## config.mk

```make
export PLATFORM = ihp-sg13g2
export DESIGN_NAME = fdiv_bfloat16_seq
export DESIGN_NICKNAME = d
export VERILOG_FILES = /design/src/rtl/fdiv_bfloat16_seq.sv
export SDC_FILE = /design/constraint.sdc
export NUM_CORES = 1
export LEC_CHECK = 0
export BUFFER_PORTS_ARGS = -buffer_cell sg13g2_buf_2
export CORE_UTILIZATION = 50
export CTS_BUF_LIST = sg13g2_buf_8
export DETAILED_ROUTE_END_ITERATION = 10
export HOLD_SLACK_MARGIN = 0.06
export PLACE_DENSITY = 0.74
export SLEW_MARGIN = 5
export SYNTH_ARGS = -nofsm -noshare
export SYNTH_HDL_FRONTEND = slang
export SYNTH_SLANG_ARGS = --single-unit
```

## constraint.sdc

```tcl
create_clock -name clk -period 2.5 [get_ports clk]
set_input_delay 0.375 -clock clk [delete_from_list [all_inputs] [get_ports clk]]
set_output_delay 0.375 -clock clk [all_outputs]
set_load 0.02 [all_outputs]
```

## src/rtl/fdiv_bfloat16_seq.sv

```systemverilog
// fdiv_bfloat16_seq
//   Iterative bfloat16 divider, q = a / b. The mantissas are divided by a
//   restoring radix-2 loop that retires one quotient bit per clock, giving
//   9 quotient bits: 1 integer bit and 8 fraction bits. The result is
//   truncated. Special operands (zero, inf, NaN) skip the loop and go
//   straight to the result state. Denormal operands are flushed to zero.
//
// Ports
//   clk        single clock, rising edge
//   rst        synchronous active-high reset
//   in_valid   operands a/b valid
//   in_ready   high when idle and able to accept operands
//   a, b       dividend / divisor, bfloat16 {s, e[7:0], m[6:0]}
//   out_valid  quotient valid; held until out_ready
//   out_ready  downstream accepts the quotient
//   q          quotient, bfloat16
//   busy       high while computing or holding a result
module fdiv_bfloat16_seq #(
  parameter int QBITS = 9,    // 1 integer + 8 fraction bits; fixed by the format
  parameter int BIAS  = 127
) (
  input  logic        clk,
  input  logic        rst,
  input  logic        in_valid,
  output logic        in_ready,
  input  logic [15:0] a,
  input  logic [15:0] b,
  output logic        out_valid,
  input  logic        out_ready,
  output logic [15:0] q,
  output logic        busy
);

  typedef enum logic [1:0] {IDLE, CALC, DONE} state_t;

  state_t state_reg, state_next;

  logic [7:0]        ma_reg, mb_reg;
  logic              sign_reg;
  logic signed [9:0] e_reg;
  logic [9:0]        r_reg;
  logic [QBITS-2:0]  quot_reg;   // earlier quotient bits; the newest bit joins in quot_new
  logic [3:0]        cnt_reg;
  logic [15:0]       q_reg;

  // ---------------- operand classification (evaluated at accept) ----------
  logic [7:0]        a_exp, b_exp;
  logic              a_zero, b_zero, a_inf, b_inf;
  logic              is_nan, is_inf, is_zero, special;
  logic              sign_in;
  logic [15:0]       special_q;
  logic signed [9:0] e_init;

  assign a_exp   = a[14:7];
  assign b_exp   = b[14:7];
  assign a_zero  = (a_exp == 8'h00);
  assign b_zero  = (b_exp == 8'h00);
  assign a_inf   = (a_exp == 8'hFF);
  assign b_inf   = (b_exp == 8'hFF);
  assign sign_in = a[15] ^ b[15];

  assign is_nan  = (a_zero & b_zero) | (a_inf & b_inf);
  assign is_inf  = b_zero | a_inf;
  assign is_zero = a_zero | b_inf;
  assign special = is_nan | is_inf | is_zero;

  // Priority order matters: 0/0 and inf/inf must win over the inf/zero rules.
  always_comb begin
    special_q = {sign_in, 15'h0000};
    if (is_nan)
      special_q = 16'h7FC0;
    else if (is_inf)
      special_q = {sign_in, 8'hFF, 7'h00};
  end

  assign e_init = $signed({2'b00, a_exp} - {2'b00, b_exp} + 10'(BIAS));

  // ---------------- one restoring-division step ---------------------------
  logic              ge;
  logic [9:0]        r_sub, r_shift;
  logic [QBITS-1:0]  quot_new;
  logic              last_iter;

  assign ge        = (r_reg >= {2'b00, mb_reg});
  assign r_sub     = ge ? (r_reg - {2'b00, mb_reg}) : r_reg;
  // r_sub < mb <= 255 after the step, so the shift never loses a set bit.
  assign r_shift   = r_sub << 1;
  assign quot_new  = {quot_reg, ge};
  assign last_iter = (cnt_reg == 4'(QBITS - 1));

  // ---------------- normalisation of the finished quotient ----------------
  // With both mantissas in [1,2) the quotient lies in (0.5,2), so at most
  // one left shift is needed: if the integer bit is 0, bit 7 is set.
  logic signed [9:0] exp_n;
  logic [6:0]        mant_n;
  logic [15:0]       norm_q;

  always_comb begin
    if (quot_new[QBITS-1]) begin
      exp_n  = e_reg;
      mant_n = quot_new[7:1];
    end else begin
      exp_n  = e_reg - 10'sd1;
      mant_n = quot_new[6:0];
    end
    if (exp_n >= 10'sd255)
      norm_q = {sign_reg, 8'hFF, 7'h00};
    else if (exp_n <= 10'sd0)
      norm_q = {sign_reg, 15'h0000};
    else
      norm_q = {sign_reg, exp_n[7:0], mant_n};
  end

  // ---------------- control FSM -------------------------------------------
  always_ff @(posedge clk) begin
    if (rst)
      state_reg <= IDLE;
    else
      state_reg <= state_next;
  end

  always_comb begin
    state_next = state_reg;
    case (state_reg)
      IDLE: if (in_valid) state_next = special ? DONE : CALC;
      CALC: if (last_iter) state_next = DONE;
      DONE: if (out_ready) state_next = IDLE;
      default: state_next = IDLE;
    endcase
  end

  // ---------------- datapath registers ------------------------------------
  always_ff @(posedge clk) begin
    if (rst) begin
      ma_reg   <= '0;
      mb_reg   <= '0;
      sign_reg <= 1'b0;
      e_reg    <= '0;
      r_reg    <= '0;
      quot_reg <= '0;
      cnt_reg  <= '0;
      q_reg    <= '0;
    end else begin
      case (state_reg)
        IDLE: if (in_valid) begin
          ma_reg   <= {1'b1, a[6:0]};
          mb_reg   <= {1'b1, b[6:0]};
          sign_reg <= sign_in;
          e_reg    <= e_init;
          r_reg    <= {3'b001, a[6:0]};
          quot_reg <= '0;
          cnt_reg  <= '0;
          if (special) q_reg <= special_q;
        end
        CALC: begin
          r_reg    <= r_shift;
          quot_reg <= quot_new[QBITS-2:0];
          cnt_reg  <= cnt_reg + 4'd1;
          if (last_iter) q_reg <= norm_q;
        end
        default: ;
      endcase
    end
  end

  assign in_ready  = (state_reg == IDLE);
  assign out_valid = (state_reg == DONE);
  assign busy      = (state_reg != IDLE);
  assign q         = q_reg;

endmodule

```

---- Word-level counts from Yosys, hierarchy flattened ----
Index checks and enable logic that the tools add are counted.
word-level totals
  output and inout bits ................... 19
  latch bits .............................. 0
  memories ................................ 0
  bits in registers ....................... 59
  memory bits (writable) .................. 0
  ROM bits ................................ 0
  word-level logic and storage cells ...... 64
operators by class
  multipliers ............................. 0
  bitwise gates (word level) .............. 8
  $lt $le $gt $ge ......................... 3
  add/subtract/negate cells ............... 5
  reductions and logical operators ........ 9
  equal/unequal tests ..................... 9
  div/mod/pow operators ................... 0
  shift operators ......................... 0
  multiplexer cells ....................... 22
operators by type and width
  operator                                                                            number
  16-bit 2-to-1 mux                                                                   4
  15-bit 2-to-1 mux                                                                   3
  16-bit case mux with 2 select lines                                                 1
  10-bit 2-to-1 mux                                                                   2
  10-bit case mux with 2 select lines                                                 1
  8-bit equality test (second input constant)                                         2
  8-bit logical NOT                                                                   2
  8-bit case mux with 2 select lines                                                  1
  9-bit by 8-bit adder with 10-bit output (second input constant)                     1
  10-bit by 8-bit >= comparator with 1-bit output                                     1
  10-bit by 9-bit >= comparator with 1-bit output (second input constant)             1
  10-bit by 1-bit less-or-equal comparator with 1-bit output (second input constant)  1
  10-bit by 2-bit subtractor with 10-bit output (second input constant)               1
  9-bit 2-to-1 mux                                                                    1
  8-bit by 8-bit subtractor with 9-bit output                                         1
  9-bit by 8-bit subtractor with 9-bit output                                         1
  2-bit 2-to-1 mux                                                                    4
  8-bit 2-to-1 mux                                                                    1
  4-bit case mux with 2 select lines                                                  1
  7-bit 2-to-1 mux                                                                    1
  2-bit case mux with 3 select lines                                                  1
  1-bit OR                                                                            5
  4-bit by 1-bit adder with 4-bit output (second input constant)                      1
  4-bit equality test (second input constant)                                         1
  other kinds (12)                                                                    17

---- Depth between registers and ports, before layout ----
Gate-level depths: netlist of the first run.
  depth after elaboration ................. 8
  gate-level depth with buffers ........... 11
  depth with buffers taken out ............ 9

---- Worst setup path before layout of the first run ----
Ideal clock, no wire load.
  kind .................................... input -> register
  from .................................... in a[8]
  to ...................................... reg e_reg[8]
  arrival ................................. 1,598 ps
  path slack .............................. 779 ps
  setup time .............................. 124 ps
  required time ........................... 2,376 ps
  stages .................................. 11
  cells stage by stage .................... buf_4 -> nand2b_1 -> a21o_1 -> a221oi_1 -> buf_1 -> o21ai_1 -> or2_1 -> a221oi_1 -> nand3b_1 -> mux2_1 -> a21oi_1
on the way
  word-level cells in the longest chain between the ends .. 2
ends and longest elaborated chain
  what                                         line  source
  start: declaration                           26    input logic [15:0] a,
  8-bit by 8-bit subtractor with 9-bit output  76    assign e_init = $signed({2'b00, a_exp} - {2'b00, b_exp} + 10'(BIAS));
  9-bit by 8-bit adder with 10-bit output      76
  end signal: assignment                       149   e_reg <= e_init;
  end: declaration                             40    logic signed [9:0] e_reg;
Every way passes these cells.
A chain may end at the register's enable or synchronous reset.

---- Final worst setup path of the first run ----
  from .................................... reg mb_reg[1]
  to ...................................... reg r_reg[4]
on the way
  word-level cells in the longest chain between the ends .. 3
ends and longest elaborated chain
  what                                                                                                            line    source
  start: declaration                                                                                              38      logic [7:0] ma_reg, mb_reg;
  start signal: assignment                                                                                        147     mb_reg <= {1'b1, b[6:0]};
  9-bit by 8-bit subtractor with 9-bit output or 10-bit by 8-bit >= comparator with 1-bit output (tied branches)  85, 84
  9-bit 2-to-1 mux (*)                                                                                            85      assign r_sub = ge ? (r_reg - {2'b00, mb_reg}) : r_reg;
  10-bit case mux with 2 select lines (*)                                                                         144     case (state_reg)
  end signal: assignment                                                                                          150     r_reg <= {3'b001, a[6:0]};
  end signal: assignment                                                                                          156     r_reg <= r_shift;
  end: declaration                                                                                                41      logic [9:0] r_reg;
Every way passes the cells marked *; elsewhere a longest branch is shown, timed or not.

==> results_dict.tcl, run 1 <==
set metrics [dict create \
    drtIter0Drc 273 \
    synth_area_per_cell_um2 14.6 \
    row_count 30 \
    report.final.hold_viol_count 0 \
    drc 0 \
    final.setup.tns_ns 0 \
    critPathMaxStageDelay_ns 0.28 \
    synth.top_cell.area_share_pct 42.2 \
    drt-pass1-iter-count 4 \
    reg2reg_setup_slack_ns 0.52 \
    status "complete, but fails checks" \
    num_vias 3509 \
    synth.yosys.seq_area_share_pct 42.2 \
    slew_headroom_pct 83.5 \
    port_buffers 54 \
    yosysMostFrequentCell "dfrbpq_1" \
    place_area_mm2 0.00765 \
    worst_slew_pin_slew_ns 0.413 \
    ir_drop_mv 3.91 \
    largest_reg_flops 16 \
    path_buf_inv 1 \
    h-tree-depth 4 \
    cts_buffer_depth 2 \
    timing.final.max_slew_violations 0 \
    grt_overflow 0 \
    hp-class "flip-flop to flip-flop" \
    taps 0 \
    cp_max_fo 7 \
    io-pin-count 55 \
    crit_type "flip-flop to flip-flop" \
    setup_viol 0 \
    initial_core_util_pct 51.8 \
    place_congestion 0.503 \
    r2r_end "r_reg[4]$_SDFFE_PP0P_" \
    hold_path_startpoint "cnt_reg[3]$_SDFFE_PP0P_" \
    postCtsSetupBuffers 0 \
    rsz0062_at_grt "false" \
    place_hpwl_um 10000 \
    start_kind "flip-flop" \
    cts_resized 0 \
    grt_pass1_wl_um 20900 \
    synth_common_cells "59 x dfrbpq_1, 51 x nor2_1, 45 x nand2_1, 37 x a21oi_1, 32 x o21ai_1" \
    crit_arrival_ns 2.06 \
    drv_fanout 1 \
    die_w_um 152 \
    grt_antenna_before_repair 0 \
    drt-total-wl_um 12800 \
    fp.dieH_um 152 \
    cts_buffers 17 \
    synthToLayoutAreaGrowth_pct 17.8 \
    holdPathEnd "cnt_reg[3]$_SDFFE_PP0P_" \
    required_ns 2.58 \
    r2r_start "mb_reg[1]$_SDFFE_PP0P_" \
    min_period_ns 1.98 \
    cap_violations 0 \
    antenna_cells 0 \
    die-area_mm2 0.0231 \
    ant_nets 0 \
    rr_worst_depth 10 \
    vias_per_cell 5.89 \
    ys_ff_latch 59 \
    clock_latency_ns 0.23 \
    holdBufCountCts 0 \
    nNetsFinal 629 \
    grt_max_degree 17 \
    core_area_mm2 0.0132 \
    grtUsageTotal_pct 7.78 \
    netlist_area_mm2 0.00685 \
    critPathCaptureType "flip-flop" \
    path_cells "nor2b_2 -> a221oi_1 -> nand3_1 -> a221oi_1 -> nor4_1 -> nor3_2 -> buf_1 -> and2_1 -> xnor2_1 -> a221oi_1" \
    finalClockSkew_ns 0.00572 \
    grt_pass1_vias 3587 \
    leakage_nw 352 \
    slowest_stage "a221oi_1" \
    path_clk_slew_ns 0.03 \
    wire_per_inst_um 21.4 \
    yosysTopAreaCell "dfrbpq_1" \
    cts.sinks 59 \
    worstHoldPathCells 2 \
    cts_tree "done" \
    drive_above_1_share_pct 13.3 \
    postSynthCellCount 470 \
    powerDensity_mw_per_mm2 310 \
    cts_root_buf "buf_8" \
    max_freq_mhz 505 \
    crit_family "simple AND/OR/NAND/NOR gates" \
    yosys_warnings 1 \
    synth_flop_cell "dfrbpq_1" \
    synth_cell_types 33 \
    period_share_pct 79.2 \
    path_common_cell "a221oi_1" \
    synth_area_leaders "dfrbpq_1 42%, nor2_1 5.4%, a21oi_1 4.9%, nand2_1 4.8%, a221oi_1 4.4%" \
    postLayoutCellArea_mm2 0.00808 \
    nFillCells 751 \
    violations "max-fanout violations" \
]
-- worst max path at each step --
stage / from / to / slack [ns] / cells past startpoint
after global routing: mb_reg[1]$_SDFFE_PP0P_ / r_reg[4]$_SDFFE_PP0P_ / 0.31 / 10
after CTS: mb_reg[1]$_SDFFE_PP0P_ / r_reg[4]$_SDFFE_PP0P_ / 0.51 / 10
final: mb_reg[1]$_SDFFE_PP0P_ / r_reg[4]$_SDFFE_PP0P_ / 0.52 / 10
after floorplan: a[8] / e_reg[8]$_SDFFE_PP0P_ / 0.78 / 11
after global placement: mb_reg[1]$_SDFFE_PP0P_ / r_reg[4]$_SDFFE_PP0P_ / 0.60 / 10
after detailed placement: mb_reg[1]$_SDFFE_PP0P_ / r_reg[4]$_SDFFE_PP0P_ / 0.52 / 10
-- per-layer routing --
layer	GRT usage (%)	up-vias	share of wire, %	routed length, um
Metal3	12.6	57	46	5820
Metal2	19.3	1594	52	6680
Metal1	-	1858	-	-
Metal5	0	-	0	0
Metal4	0	0	2.1	270
-- cells by family after synthesis --
group	Yosys count	share of synthesized area, %
other	1	0.106
buffers and inverters	59	6.41
DFF	59	42.2
xor gates and xnor gates	27	5.72
AOI/OAI and AO/OA	113	17.4
muxes	11	2.94
and+or+nand+nor	200	25.3
-- worst reg2reg max path, stage delays in order, from the launching register on --
cell and delay, ns:
dfrbpq_1 0.22, nor2b_2 0.12, a221oi_1 0.16, nand3_1 0.18, a221oi_1 0.28, nor4_1 0.12
nor3_2 0.21, buf_1 0.22, and2_1 0.13, xnor2_1 0.06, a221oi_1 0.14
-- cells in the final DEF (no fill, tap or decap) --
cell type  count
xor2_1        11
or3_1          2
nand3_1        8
buf_8         17
a21o_1         5
inv_1         31
xnor2_1       16
nor2_1        51
dfrbpq_1      59
nor2b_2        2
buf_1         25
nor4_1        10
a22oi_1       18
nand3b_1       4
a21oi_1       37
nand2_2        3
buf_2         54
nand2_1       45
o21ai_1       32
or2_1          4
mux2_1        10
nand2b_1      16
nor4_2         1
and2_1         8
mux2_2         1
tiehi         59
nor2b_1       20
nor3_1        16
nor3_2         1
nand4_1        6
a221oi_1      21
and3_1         3
-- report_power, final --
| part | switching (mW) | internal (mW) |
|---|---|---|
| Combinational | 0.207 | 0.150 |
| Clock | 0.280 | 0.499 |
| Sequential | 0.0319 | 1.34 |
| Total | 0.519 | 1.99 |
-- metrics by stage --
| step | hold slack, ns | setup slack (ns) | power [mW] | cells | utilization [%] |
|---|---|---|---|---|---|
| 5_1_grt | 0.307 | 0.311 | 2.61 | 596 | 61.1 |
| 6_report | 0.298 | 0.521 | 2.50 | 596 | 61.1 |
| 3_3_place_gp | 0.287 | 0.597 | 1.72 | 574 | 57.8 |
| 4_1_cts | 0.303 | 0.510 | 2.52 | 596 | 61.1 |
| 2_1_floorplan | 0.277 | 0.779 | 1.65 | 528 | - |
| 3_5_place_dp | 0.295 | 0.522 | 1.73 | 574 | 57.8 |
-- cell type report --
cell class | instances | area [um2] | area share (%)
Inverter | 26 | 142 | 1.75
Sequential cell | 59 | 2890 | 35.8
Multi-Input combinational cell | 351 | 3520 | 43.6
Clock inverter | 5 | 27.2 | 0.337
Timing Repair Buffer | 79 | 671 | 8.31
Clock buffer | 17 | 401 | 4.96
Tie cell | 59 | 428 | 5.30
Note: power is estimated with default switching activity, not from simulation.
==> run 2, diff against run 1 <==
==> constraint.sdc (replaced) <==
create_clock -name clk -period 2.1 [get_ports clk]
set_input_delay 0.315 -clock clk [delete_from_list [all_inputs] [get_ports clk]]
set_output_delay 0.315 -clock clk [all_outputs]
set_load 0.02 [all_outputs]
==> results_dict.tcl, run 2 (same netlist as run 1, synthesis figures left out) <==
set metrics [dict create \
    timing.final.max_slew_violations 0 \
    slew_headroom_pct 84.2 \
    cts_root_buf "buf_8" \
    nNetsFinal 633 \
    hold_path_startpoint "b[1]" \
    final.setup.tns_ns 0 \
    leakage_nw 354 \
    die_w_um 152 \
    rr_worst_depth 10 \
    cts_resized 0 \
    holdBufCountCts 0 \
    worst_slew_pin_slew_ns 0.397 \
    grt_pass1_wl_um 21500 \
    drt-total-wl_um 13100 \
    crit_start "mb_reg[1]$_SDFFE_PP0P_" \
    critPathCapture "r_reg[5]$_SDFFE_PP0P_" \
    grtUsagemetal2_pct 20.8 \
    ir_drop_mv 7.47 \
    place_congestion 0.510 \
    rsz0062_at_grt "false" \
    final_util_pct 61.3 \
    r2r_end "r_reg[5]$_SDFFE_PP0P_" \
    port_buffers 54 \
    crit_arrival_ns 1.99 \
    drc 0 \
    required_ns 2.18 \
    vias_per_cell 5.92 \
    grtUsageTotal_pct 7.92 \
    grt-busiest-layer "Metal2" \
    core_area_mm2 0.0132 \
    violations "max-fanout violations" \
    cap_violations 0 \
    taps 0 \
    use_metal3_pct 12.0 \
    report.final.hold_viol_count 0 \
    critPathCaptureType "flip-flop" \
    cp_max_fo 7 \
    drive_above_1_share_pct 13.3 \
    max_freq_mhz 522 \
    grt_util_metal4_pct 0 \
    largest_reg_flops 16 \
    cts_buffers 17 \
    grt_pass1_vias 3576 \
    postLayoutCellArea_mm2 0.00811 \
    wire_per_inst_um 21.9 \
    final_cell_mix "59 x dfrbpq_1, 59 x tiehi, 55 x buf_2" \
    fp.dieH_um 152 \
    reg2reg_setup_slack_ns 0.18 \
    power_mw 2.98 \
    antenna_cells 0 \
    cts_tree "done" \
    place_area_mm2 0.00768 \
    drtIter0Drc 223 \
    grt_overflow 0 \
    h-tree-depth 4 \
    place_inst 578 \
    synthToLayoutAreaGrowth_pct 18.3 \
    grt_max_degree 17 \
    num_vias 3549 \
    cts_buffer_depth 2 \
    setup_viol 0 \
    start_kind "flip-flop" \
    hp-class "input pin to flip-flop" \
    io-pin-count 55 \
    cts.sinks 59 \
    fin_ws_ns 0.185 \
    min_period_ns 1.92 \
    crit_type "flip-flop to flip-flop" \
    drv_fanout 1 \
    ant_nets 0 \
    r2r_start "mb_reg[1]$_SDFFE_PP0P_" \
    finalClockSkew_ns 0.00402 \
    status "complete, but fails checks" \
    powerDensity_mw_per_mm2 368 \
    postCtsSetupBuffers 0 \
    dp_slack_ns 0.203 \
    drt-pass1-iter-count 4 \
    fin_cells 600 \
    place_hpwl_um 10400 \
    whs_ns 0.271 \
    grt_antenna_before_repair 0 \
    clock_latency_ns 0.22 \
    initial_core_util_pct 51.8 \
    row_count 30 \
    period_share_pct 91.2 \
    die-area_mm2 0.0231 \
    path_clk_slew_ns 0.03 \
]
[run 2: per-layer routing]
layer	vias up	routed length [um]
Metal1	1879	-
Metal2	1603	7040
Metal3	67	5710
Metal4	0	389
Metal5	-	0
[run 2: worst min-delay path by stage]
stage	cells after the start	slack, ns	endpoint
detailed placement	2	0.30	cnt_reg[3]$_SDFFE_PP0P_
finish	3	0.27	mb_reg[1]$_SDFFE_PP0P_
global route	3	0.26	mb_reg[1]$_SDFFE_PP0P_
CTS	3	0.26	mb_reg[4]$_SDFFE_PP0P_
floorplan	2	0.28	cnt_reg[3]$_SDFFE_PP0P_
global placement	2	0.29	cnt_reg[3]$_SDFFE_PP0P_
[run 2: worst max-delay path, cell delays in order, from the launching register on]
cell      delay, ns
dfrbpq_1       0.22
nor2b_2        0.11
a221oi_1       0.16
nand3_1        0.19
a221oi_1       0.29
nor4_1         0.12
nor3_2         0.23
buf_2          0.18
nand2_2        0.06
xnor2_1        0.09
a221oi_1       0.12
[run 2: layout make-up]
type / count / area, um2
flip-flops and latches: 59 / 2890
multi-input cells: 351 / 3520
clock buffers: 17 / 401
tie cells: 59 / 428
fillers: 727 / 5120
clock inverters: 5 / 27.2
inverters: 26 / 142
repair buffers: 83 / 702
[run 2: report_power, final]
group          internal, mW  switching, mW
sequential             1.59         0.0387
combinational         0.180          0.250
clock                 0.594          0.324
